`config.mk`:
```
export PLATFORM = asap7
export DESIGN_NAME = cache_perf_monitor
export DESIGN_NICKNAME = d
export VERILOG_FILES = /design/src/rtl/cache_perf_monitor.sv
export SDC_FILE = /design/constraint.sdc
export NUM_CORES = 1
export LEC_CHECK = 0
export BUFFER_PORTS_ARGS = -buffer_cell BUFx2_ASAP7_75t_R
export CAP_MARGIN = 40
export CORE_UTILIZATION = 35
export CORNER = BC
export CTS_CLUSTER_DIAMETER = 50
export DETAILED_ROUTE_END_ITERATION = 16
export GPL_TIMING_DRIVEN = 0
export SYNTH_ARGS = -nofsm -noshare
export SYNTH_HDL_FRONTEND = slang
export SYNTH_SLANG_ARGS = --single-unit
```
`constraint.sdc`:
```
# times in ps, capacitances in fF
create_clock -name clk -period 480 [get_ports clk]
set_input_delay 96 -clock clk [delete_from_list [all_inputs] [get_ports clk]]
set_output_delay 96 -clock clk [all_outputs]
set_load 2 [all_outputs]
```
`src/rtl/cache_perf_monitor.sv`:
```
// Cache access monitor: classifies each request/response access as hit or miss and counts stall cycles.
// Counts visible one cycle after the classifying edge; observes only, never applies backpressure.
module cache_perf_monitor #(
    parameter int WIDTH       = 16,
    parameter int HIT_LATENCY = 1
) (
    input  logic             clk,
    input  logic             rst_n,
    input  logic             mem_read,
    input  logic             mem_write,
    input  logic             mem_resp,
    input  logic             clear,
    output logic [WIDTH-1:0] hit_count,
    output logic [WIDTH-1:0] miss_count,
    output logic [WIDTH-1:0] miss_cycle_count,
    output logic             busy
);

    typedef enum logic {
        IDLE   = 1'b0,
        ACTIVE = 1'b1
    } state_t;

    localparam logic [3:0] HIT_LAT = 4'(HIT_LATENCY);
    localparam logic [3:0] LAT_MAX = 4'hF;

    state_t     state;
    state_t     state_nxt;
    logic [3:0] lat;
    logic [3:0] lat_nxt;
    logic       req;
    logic       hit_ev;
    logic       miss_ev;
    logic       wait_ev;

    assign req = mem_read | mem_write;

    function automatic logic [WIDTH-1:0] sat_inc(input logic [WIDTH-1:0] v);
        return (&v) ? v : v + WIDTH'(1);
    endfunction

    // Stall cycles include the completing cycle, so an access finishing at
    // latency L adds exactly L - HIT_LATENCY to miss_cycle_count.
    always_comb begin
        state_nxt = state;
        lat_nxt   = lat;
        hit_ev    = 1'b0;
        miss_ev   = 1'b0;
        wait_ev   = 1'b0;
        case (state)
            IDLE: begin
                if (req) begin
                    wait_ev = (4'd1 > HIT_LAT);
                    if (mem_resp) begin
                        hit_ev  = (4'd1 <= HIT_LAT);
                        miss_ev = (4'd1 > HIT_LAT);
                    end else begin
                        state_nxt = ACTIVE;
                        lat_nxt   = 4'd2;
                    end
                end
            end
            ACTIVE: begin
                if (mem_resp) begin
                    wait_ev   = (lat > HIT_LAT);
                    hit_ev    = (lat <= HIT_LAT);
                    miss_ev   = (lat > HIT_LAT);
                    state_nxt = IDLE;
                    lat_nxt   = 4'd0;
                end else if (req) begin
                    wait_ev = (lat > HIT_LAT);
                    lat_nxt = (lat == LAT_MAX) ? LAT_MAX : lat + 4'd1;
                end else begin
                    state_nxt = IDLE;
                    lat_nxt   = 4'd0;
                end
            end
            default: begin
                state_nxt = IDLE;
                lat_nxt   = 4'd0;
            end
        endcase
    end

    always_ff @(posedge clk or negedge rst_n) begin
        if (!rst_n) begin
            state <= IDLE;
            lat   <= 4'd0;
        end else begin
            state <= state_nxt;
            lat   <= lat_nxt;
        end
    end

    // Clear only zeroes the counters; an in-flight access keeps its latency.
    always_ff @(posedge clk or negedge rst_n) begin
        if (!rst_n) begin
            hit_count        <= '0;
            miss_count       <= '0;
            miss_cycle_count <= '0;
        end else if (clear) begin
            hit_count        <= '0;
            miss_count       <= '0;
            miss_cycle_count <= '0;
        end else begin
            if (hit_ev)  hit_count        <= sat_inc(hit_count);
            if (miss_ev) miss_count       <= sat_inc(miss_count);
            if (wait_ev) miss_cycle_count <= sat_inc(miss_cycle_count);
        end
    end

    assign busy = (state == ACTIVE);

endmodule

```
==> results of run 1 <==
## cell type report
cell class | instances | area, sq um | share of cell area
Multi-Input combinational cell | 189 | 20.38 | 0.3791
Sequential cell | 53 | 20.09 | 0.3736
Timing Repair Buffer | 54 | 4.184 | 0.07782
Tap cell | 82 | 2.391 | 0.04447
Inverter | 54 | 2.362 | 0.04393
Tie cell | 53 | 2.318 | 0.04311
Clock buffer | 8 | 1.094 | 0.02034
Buffer | 11 | 0.9477 | 0.01762
## worst paths after layout
kind,start,endpoint,depth (start not counted)
min reg2reg,hit_count[7]$_DFFE_PN0P_,hit_count[7]$_DFFE_PN0P_,1
max reg2reg,miss_cycle_count[1]$_DFFE_PN0P_,miss_cycle_count[2]$_DFFE_PN0P_,7
max,hit_count[8]$_DFFE_PN0P_,hit_count[8],2
max in group asynchronous,rst_n,busy$_DFF_PN0_,2
min in group asynchronous,rst_n,hit_count[0]$_DFFE_PN0P_,1
min,hit_count[7]$_DFFE_PN0P_,hit_count[7]$_DFFE_PN0P_,1
## logic make-up (layout without fill, tap and decap cells)
kind of cell           Yosys count  after routing  synth area share
other                            1             53         0.0009980
AND/OR/NAND/NOR                111            111            0.2432
flip-flops                      53             53            0.4584
XOR/XNOR                        10             10           0.03659
buffers and inverters           65            127           0.07552
AO/OA/AOI/OAI                   68             68            0.1853
## critical path, stage by stage, from the launching register on
cell         delay, ps
DFFASRHQNx1         54
INVx1               20
BUFx2               19
## where the power goes
| part | internal [mW] | switching [mW] |
|---|---|---|
| clock | 0.0578 | 0.0520 |
| sequential | 0.0956 | 0.00382 |
| combinational | 0.0129 | 0.0244 |
| total | 0.166 | 0.0802 |
## placed cells by master (no fill, tap or decap), drive strengths merged, types with 4 or more instances in the layout
cell,instances
AND2,13
AND3,12
AND4,4
AO21,17
AOI21,4
AOI211,6
BUF,73
DFFASRHQN,53
INV,54
NAND2,5
NOR2,16
OA21,7
OA211,12
OAI21,17
OR2,11
OR3,20
OR4,20
OR5,5
TIEHI,53
XNOR2,10
## per-stage QoR
| step | std cells | hold WS, ps |
|---|---|---|
| 2_1_floorplan | 360 | 39.82 |
| 3_3_place_gp | 495 | 42.28 |
| 3_5_place_dp | 495 | 42.58 |
| 4_1_cts | 503 | 42.79 |
| 5_1_grt | 504 | 44.53 |
| 6_report | 504 | 42.50 |
## sequential cells by signal, summed over array words and instances, names as in the netlist
register,cells
lat,4
hit_count,16
busy,1
miss_count,16
miss_cycle_count,16
## metal layers
layer / global-route usage / part of all wire / up-vias
M1: - / - / 1227
M6: 0 / 0 / 0
M5: 0.01757 / 0.029 / 0
M3: 0.1262 / 0.49 / 174
M2: 0.1415 / 0.41 / 1791
M7: 0 / 0 / -
M4: 0.01898 / 0.075 / 41
==> key figures, run 1 <==
Outcome
  – Status: complete, no violations

Routing
  – Routed WL per cell: 1.754 microns
  – M4 WL: ~66 microns
  – Initial DRC Count: 123
  – Final wirelength: 884 microns
  – Wl on M2: 359 microns
  – Number of detailed-route iterations in the first pass: 3
  – DRT antenna net count: 0
  – Drt drc: 0
  – Vias per cell: approximately 6.4
  – DR vias: 3233
  – M3 wire length: 432 microns

Timing
  – Setup-failing EPs final: 0
  – Slew Viols, Final: 0
  – Tcrit/Tclk final: 0.4883
  – Unrepaired setup endpoints after global routing: false
  – Max-slew headroom: 0.8104
  – Clock skew: 3.646 ps
  – Setup TNS: 0 ps
  – Final hold violation count: 0
  – FMAX: 4.266 GHz
  – Worst Slack Setup Final: approximately 250 ps
  – Minimum clock period after layout: 234.4 ps
  – Slew @ Worst Pin: 60.68 ps

Synthesis
  – Mapped cell area: 43.83 sq um
  – Yosys warns: 1
  – #FFs+latches synth: 53
  – Largest area contributor in the netlist: DFFASRHQNx1
  – Most common cell in the netlist: INVx1
  – Top-area cell type share of the netlist area: 0.4584
  – Synth Instances: 308
  – Post-synth top cells: INVx1 (54), DFFASRHQNx1 (53), OR3x1 (18), AO21x1 (17), OAI21x1 (17)
  – Mean Syn Cell Area: 0.1423 sq um
  – Seq/Total Area, Yosys: 0.4584
  – Synth area leaders: DFFASRHQNx1 (46%), INVx1 (5.4%), OAI21x1 (4.5%)
  – Ys flop type: DFFASRHQNx1
  – Yosys cell types: 31
  – Synth async-reset ratio: 1.000

Clock network
  – Clock Path Buffers: 2
  – CTS H-tree lvls: 2
  – Clock slew at reported path FFs: 22 ps
  – Root buf cell: BUFx4
  – TritonCTS buffer count: 5
  – CTS tree: done
  – Post CTS Setup Buffer Count: 0
  – CTS-repair resized insts: 0
  – CTS Sinks: 53
  – Insertion delay of the later-clocked pin in the worst-skew pair: 45 ps
  – Number of hold buffers added after CTS: 0

Floorplanning
  – Core ar.: 123.1 sq um
  – Die width: around 13 microns
  – Io pins: 55
  – Site Rows: 41
  – Initial Util: 0.3559
  – Die H: between 10 and 15 microns
  – Die Area: 174.0 sq um

Layout
  – Area grow syn2layout: 22.69%
  – Util after Layout: 0.4367
  – Final layout net count: 427
  – # fillers: 648
  – Diode count: 0
  – Finished Cell Area: around 54 sq um
  – Layout cell share with drive strength beyond 1: 0.3223

Worst setup path
  – CP startpoint kind: register
  – Critical path capture point type: output pin
  – CP Max Fanout: 5
  – Reg2reg setup slack: between 200 and 250 ps
  – Data required time of the worst path: 384 ps
  – Crit Path Class: register to output pin
  – CP arrival: 138 ps

Hold path
  – Worst Hold Class: register to register

GRT
  – First-pass GRT wire length: approximately 1400 microns
  – Largest net degree at the start of global routing: 54
  – Overflow after GRT: 0
  – GRT Overall Usage: 0.06214
  – Vias in the first global route: roughly 3000

Pwr
  – Power density cells: roughly 4600 mW/mm^2
  – VDD IR max: 0.001609 V
  – Static Leak: ~26 nW
  – Pwr Total: 0.2466 mW

Place
  – PortBufs: 53
  – Post-DP HPWL: 651.2 microns
  – Placed cell area: between 50 and 60 sq um
  – DP Worst Slack: between 200 and 250 ps
  – Routability cong.: roughly 0.53

Run
  – Max Cap Viol: 0
(Power assumes the default switching activity.)
==> run 2, diff against run 1 <==
==> constraint.sdc (replaced) <==
# times in ps, capacitances in fF
create_clock -name clk -period 210 [get_ports clk]
set_input_delay 42 -clock clk [delete_from_list [all_inputs] [get_ports clk]]
set_output_delay 42 -clock clk [all_outputs]
set_load 2 [all_outputs]
==> key figures, run 2 (synthesis gave the netlist of run 1 again) <==
Outcome
  – Status: complete, no violations

Clock network
  – Number of hold buffers added after CTS: 0
  – Root buf cell: BUFx4
  – Clock Path Buffers: 2
  – TritonCTS buffer count: 5
  – Insertion delay of the later-clocked pin in the worst-skew pair: 44 ps
  – Clock slew at reported path FFs: 21 ps
  – CTS H-tree lvls: 2
  – CTS tree: done
  – CTS Sinks: between 50 and 60

Timing
  – Slew @ Worst Pin: 75.62 ps
  – Clock skew: 3.008 ps
  – Minimum clock period after layout: 209.6 ps
  – Slew Viols, Final: 0
  – Final hold violation count: 0
  – FMAX: 4.772 GHz
  – Unrepaired setup endpoints after global routing: true
  – Tcrit/Tclk final: 0.9979
  – Max-slew headroom: 0.7637
  – Setup-failing EPs final: 0
  – Setup TNS: 0 ps
  – Min Hold Slack: 3.115 ps
  – Worst Slack Setup Final: 0.4388 ps

Layout
  – Util after Layout: 0.4535
  – Post-route non-filler standard cell count: 526
  – Biggest registers after layout: hit_count: 16 flops, miss_count: 16 flops, miss_cycle_count: 16 flops
  – Most frequent cells in the layout: BUFx2 (59), INVx1 (54), DFFASRHQNx1 (53), TIEHIx1 (53), BUFx3 (26)
  – Layout cell share with drive strength beyond 1: 0.3604
  – Diode count: 0
  – Register area: 20.09 sq um
  – Area grow syn2layout: 27.41%
  – Finished Cell Area: 55.84 sq um
  – Most common cell after layout, fill and taps aside: BUFx2
  – Multi-input gate area: approximately 21 sq um
  – Final layout net count: 450
  – # fillers: about 670

Floorplanning
  – Site Rows: 41
  – Die H: ~13 microns
  – Die width: between 10 and 15 microns
  – Die Area: approximately 170 sq um
  – Initial Util: 0.3559
  – Core ar.: between 100 and 150 sq um
  – Io pins: 55

Place
  – Routability cong.: about 0.55
  – PortBufs: 53
  – Placed cell area: about 52 sq um
  – Placed insts: 495
  – Post-DP HPWL: 649.3 microns
  – DP Worst Slack: -15.91 ps

Worst setup path
  – RR Endpoint: miss_count[14]$_DFFE_PN0P_
  – Data required time of the worst path: approximately 240 ps
  – Worst r2r src: miss_count[7]$_DFFE_PN0P_
  – Reg2reg setup slack: 0.4 ps
  – Crit Path Class: register to register
  – Critical path capture point type: register
  – CP arrival: 241 ps
  – CP startpoint kind: register
  – CP Max Fanout: 4
  – Reg2Reg Depth: 5

Routing
  – Drt drc: 0
  – Routed WL per cell: 1.753 microns
  – Initial DRC Count: 60
  – Final wirelength: 922 microns
  – Number of detailed-route iterations in the first pass: 3
  – DRT antenna net count: 0
  – DR vias: 3370
  – Vias per cell: 6.407

GRT
  – Largest net degree at the start of global routing: 54
  – Overflow after GRT: 0
  – GRT Overall Usage: 0.06482
  – First-pass GRT wire length: around 1500 microns
  – Vias in the first global route: 3054

Run
  – Max Cap Viol: 0

Hold path
  – Worst Hold Class: input pin to asynchronous set/reset pin

Pwr
  – Static Leak: just under 30 nW
  – VDD IR max: between 0.004 and 0.005 V
  – Power density cells: approximately 9400 mW/mm^2
  – Pwr Total: 0.5264 mW
==> run 2: area by class of cell <==
cell class	count	share of cell area
inverter	54	0.04230
tie	53	0.04151
clock buffer	7	0.01358
timing repair buffer	79	0.1141
sequential	53	0.3598
tap	82	0.04282
buffer	9	0.01593
multi-input combinational	189	0.3700
==> run 2: how the worst max path moves through the flow <==
stage,start,end,depth (start not counted)
floorplan,miss_cycle_count[3]$_DFFE_PN0P_,miss_cycle_count[9]$_DFFE_PN0P_,6
global placement,miss_cycle_count[1]$_DFFE_PN0P_,miss_cycle_count[1]$_DFFE_PN0P_,7
detailed placement,miss_cycle_count[3]$_DFFE_PN0P_,miss_cycle_count[3]$_DFFE_PN0P_,7
CTS,miss_cycle_count[1]$_DFFE_PN0P_,miss_cycle_count[3]$_DFFE_PN0P_,7
global route,busy$_DFF_PN0_,hit_count[10]$_DFFE_PN0P_,6
finish,miss_count[7]$_DFFE_PN0P_,miss_count[14]$_DFFE_PN0P_,5
==> run 2: report_power, final <==
part           internal (mW)  total (mW)  switching [mW]
logic                 0.0399       0.101          0.0611
registers              0.219       0.225         0.00620
clock network         0.0851       0.201           0.115
==> run 2: repair_timing <==
item / 4_1_cts / 5_1_grt
setup endpoints to repair: 26 / 22
gates resized for setup: 3 / 5
cloned: 1 / 0
setup buffers: 17 / 8
pin swaps: 7 / 8
==> run 2: worst max-delay path, stage by stage, from the launching register on <==
cell and delay [ps]:
DFFASRHQNx1 46, OR5x1 43, OR5x1 42, OR4x1 30, XNOR2x2 22, AND2x2 14
==> run 2: per-layer routing <==
layer / track usage / routed length, microns / vias to the layer above / share of wire
M7: 0 / 0 / - / 0
M6: 0 / 0 / 0 / 0
M5: 0.01500 / 20 / 0 / 0.022
M4: 0.01944 / 66 / 35 / 0.072
M3: 0.1283 / 450 / 171 / 0.49
M2: 0.1550 / 384 / 1893 / 0.42
M1: - / - / 1271 / -
==> run 3, diff against run 2 <==
--- a/config.mk
+++ b/config.mk
@@ -7,7 +7,7 @@
 export LEC_CHECK = 0
 export BUFFER_PORTS_ARGS = -buffer_cell BUFx2_ASAP7_75t_R
 export CAP_MARGIN = 40
-export CORE_UTILIZATION = 35
+export CORE_UTILIZATION = 30
 export CORNER = BC
 export CTS_CLUSTER_DIAMETER = 50
 export DETAILED_ROUTE_END_ITERATION = 16
==> key figures, run 3 (synthesis gave the netlist of run 1 again) <==
Routing
  – Drt drc: 0
  – M3 wire length: 468 microns
  – M4 WL: 75 microns
  – Vias per cell: 6.258
  – Number of detailed-route iterations in the first pass: 2
  – Wl on M2: 384 microns
  – Routed WL per cell: 1.787 microns
  – Final wirelength: 956 microns
  – DRT antenna net count: 0
  – DR vias: 3348
  – Initial DRC Count: 38

Floorplanning
  – Core ar.: 143.1 sq um
  – Die H: 14.09 microns
  – Site Rows: 44
  – Initial Util: 0.3064
  – Die width: 14.09 microns
  – Die Area: 198.4 sq um
  – Io pins: 55

Layout
  – Layout cell share with drive strength beyond 1: 0.3624
  – Util after Layout: 0.3913
  – Diode count: 0
  – Biggest registers after layout: hit_count: 16 flops, miss_count: 16 flops, miss_cycle_count: 16 flops
  – Area grow syn2layout: 27.71%
  – Most frequent cells in the layout: BUFx2 (61), INVx1 (54), DFFASRHQNx1 (53), TIEHIx1 (53), BUFx3 (28)
  – Post-route non-filler standard cell count: 535
  – Most common cell after layout, fill and taps aside: BUFx2
  – Finished Cell Area: 55.97 sq um
  – Final layout net count: around 450

Worst setup path
  – Cells along the critical path: OR5x1 -> OR5x1 -> OR4x1 -> XNOR2x2 -> AND2x2
  – Crit Path Class: register to register
  – CP max-delay cell: DFFASRHQNx1
  – Data required time of the worst path: 242 ps
  – CP arrival: 242 ps
  – Most used cell, CP: OR5x1
  – CP Max Fanout: 4
  – CP startpoint kind: register
  – Crit-path max cell delay: 45 ps
  – Critical path capture point type: register
  – Reg2Reg Depth: 5

Timing
  – Unrepaired setup endpoints after global routing: true
  – Final hold violation count: 0
  – Tcrit/Tclk final: 0.9987
  – Clock skew: approximately 2.7 ps
  – Minimum clock period after layout: 209.7 ps
  – Slew @ Worst Pin: 69.76 ps
  – Setup-failing EPs final: 0
  – FMAX: 4.768 GHz
  – Setup TNS: 0 ps
  – Max-slew headroom: 0.7820
  – Slew Viols, Final: 0

Pwr
  – Power density cells: 9444 mW/mm^2
  – Pint: 0.3421 mW
  – Pwr Total: 0.5286 mW
  – Sw frac: 0.3528
  – Sequential power share: 0.425
  – Static Leak: between 20 and 30 nW
  – VDD IR max: 0.003906 V
  – Combinational share of power: 0.189
  – Clock Power Share: 0.386
  – Net Sw Power: 0.1865 mW

Place
  – Placed cell area: 52.55 sq um
  – Routability cong.: approximately 0.53
  – PortBufs: 53
  – Placed insts: 501
  – Post-DP HPWL: 685.3 microns

GRT
  – GRT Overall Usage: 0.06093
  – First-pass GRT wire length: 1533 microns
  – Vias in the first global route: 3252
  – Overflow after GRT: 0
  – Largest net degree at the start of global routing: 54

Clock network
  – TritonCTS buffer count: 5
  – CTS Sinks: 53
  – Clock slew at reported path FFs: 21 ps
  – Clock Path Buffers: 2
  – Root buf cell: BUFx4
  – CTS tree: done
  – Insertion delay of the later-clocked pin in the worst-skew pair: ~45 ps
  – CTS H-tree lvls: 2

Run
  – Max Cap Viol: 0

Hold path
  – Worst Hold Class: input pin to asynchronous set/reset pin

Outcome
  – Status: complete, no violations
==> run 3: power by group through the flow <==
stage	registers, mW	logic, mW	clock network, mW
after floorplan	0.233	0.0628	0
after global placement	0.234	0.0835	0
after detailed placement	0.234	0.0840	0
after CTS	0.225	0.0950	0.210
after global routing	0.225	0.105	0.221
final	0.225	0.0997	0.204
==> run 3: timing repair <==
item | 4_1_cts | 5_1_grt
endpoints found under the hold margin | 0 | 1
pin swaps | 6 | 5
setup buffers | 20 | 6
hold buffers | 0 | 1
endpoints found under the setup margin | 28 | 18
gates resized for setup | 3 | 1
cloned | 1 | 0
==> run 3: critical path: cells and delay by family (launching register included) <==
kind / cells / cell delay (ps)
XOR/XNOR: 1 / 22
flip-flops: 1 / 45
AND/OR/NAND/NOR: 4 / 129
==> run 3: stage by stage <==
| stage | setup WS, ps | hold WS [ps] |
|---|---|---|
| 6_report | 0.2668 | 13.36 |
| 5_1_grt | -2.391 | 11.20 |
| 3_3_place_gp | -15.72 | 42.35 |
| 4_1_cts | -2.062 | 13.44 |
| 2_1_floorplan | -4.615 | 25.10 |
| 3_5_place_dp | -17.83 | 42.60 |
==> run 3: layout make-up <==
class	instances	area (sq um)
Buffer	9	0.8165
Clock buffer	7	0.7582
Fill cell	750	87.09
Inverter	54	2.362
Multi-Input combinational cell	189	20.44
Sequential cell	53	20.09
Tap cell	88	2.566
Tie cell	53	2.318
Timing Repair Buffer	82	6.619
==> run 3: final timing paths <==
path                                                start                               end  slack, ps
max in group asynchronous                           rst_n          hit_count[8]$_DFFE_PN0P_        141
worst max register to register  miss_count[7]$_DFFE_PN0P_        miss_count[14]$_DFFE_PN0P_        0.3
worst min register to register   hit_count[7]$_DFFE_PN0P_          hit_count[7]$_DFFE_PN0P_         42
worst max-delay path            miss_count[7]$_DFFE_PN0P_        miss_count[14]$_DFFE_PN0P_        0.3
worst min-delay path                                rst_n  miss_cycle_count[12]$_DFFE_PN0P_         13
min in group clk                                    clear         miss_count[7]$_DFFE_PN0P_         14
==> run 3: layer usage <==
layer / part of all wire / GRT usage / vias up
M3: 0.49 / 0.1237 / 143
M7: 0 / 0 / -
M6: 0 / 0 / 0
M1: - / - / 1278
M5: 0.027 / 0.01816 / 0
M4: 0.078 / 0.02287 / 30
M2: 0.40 / 0.1322 / 1897
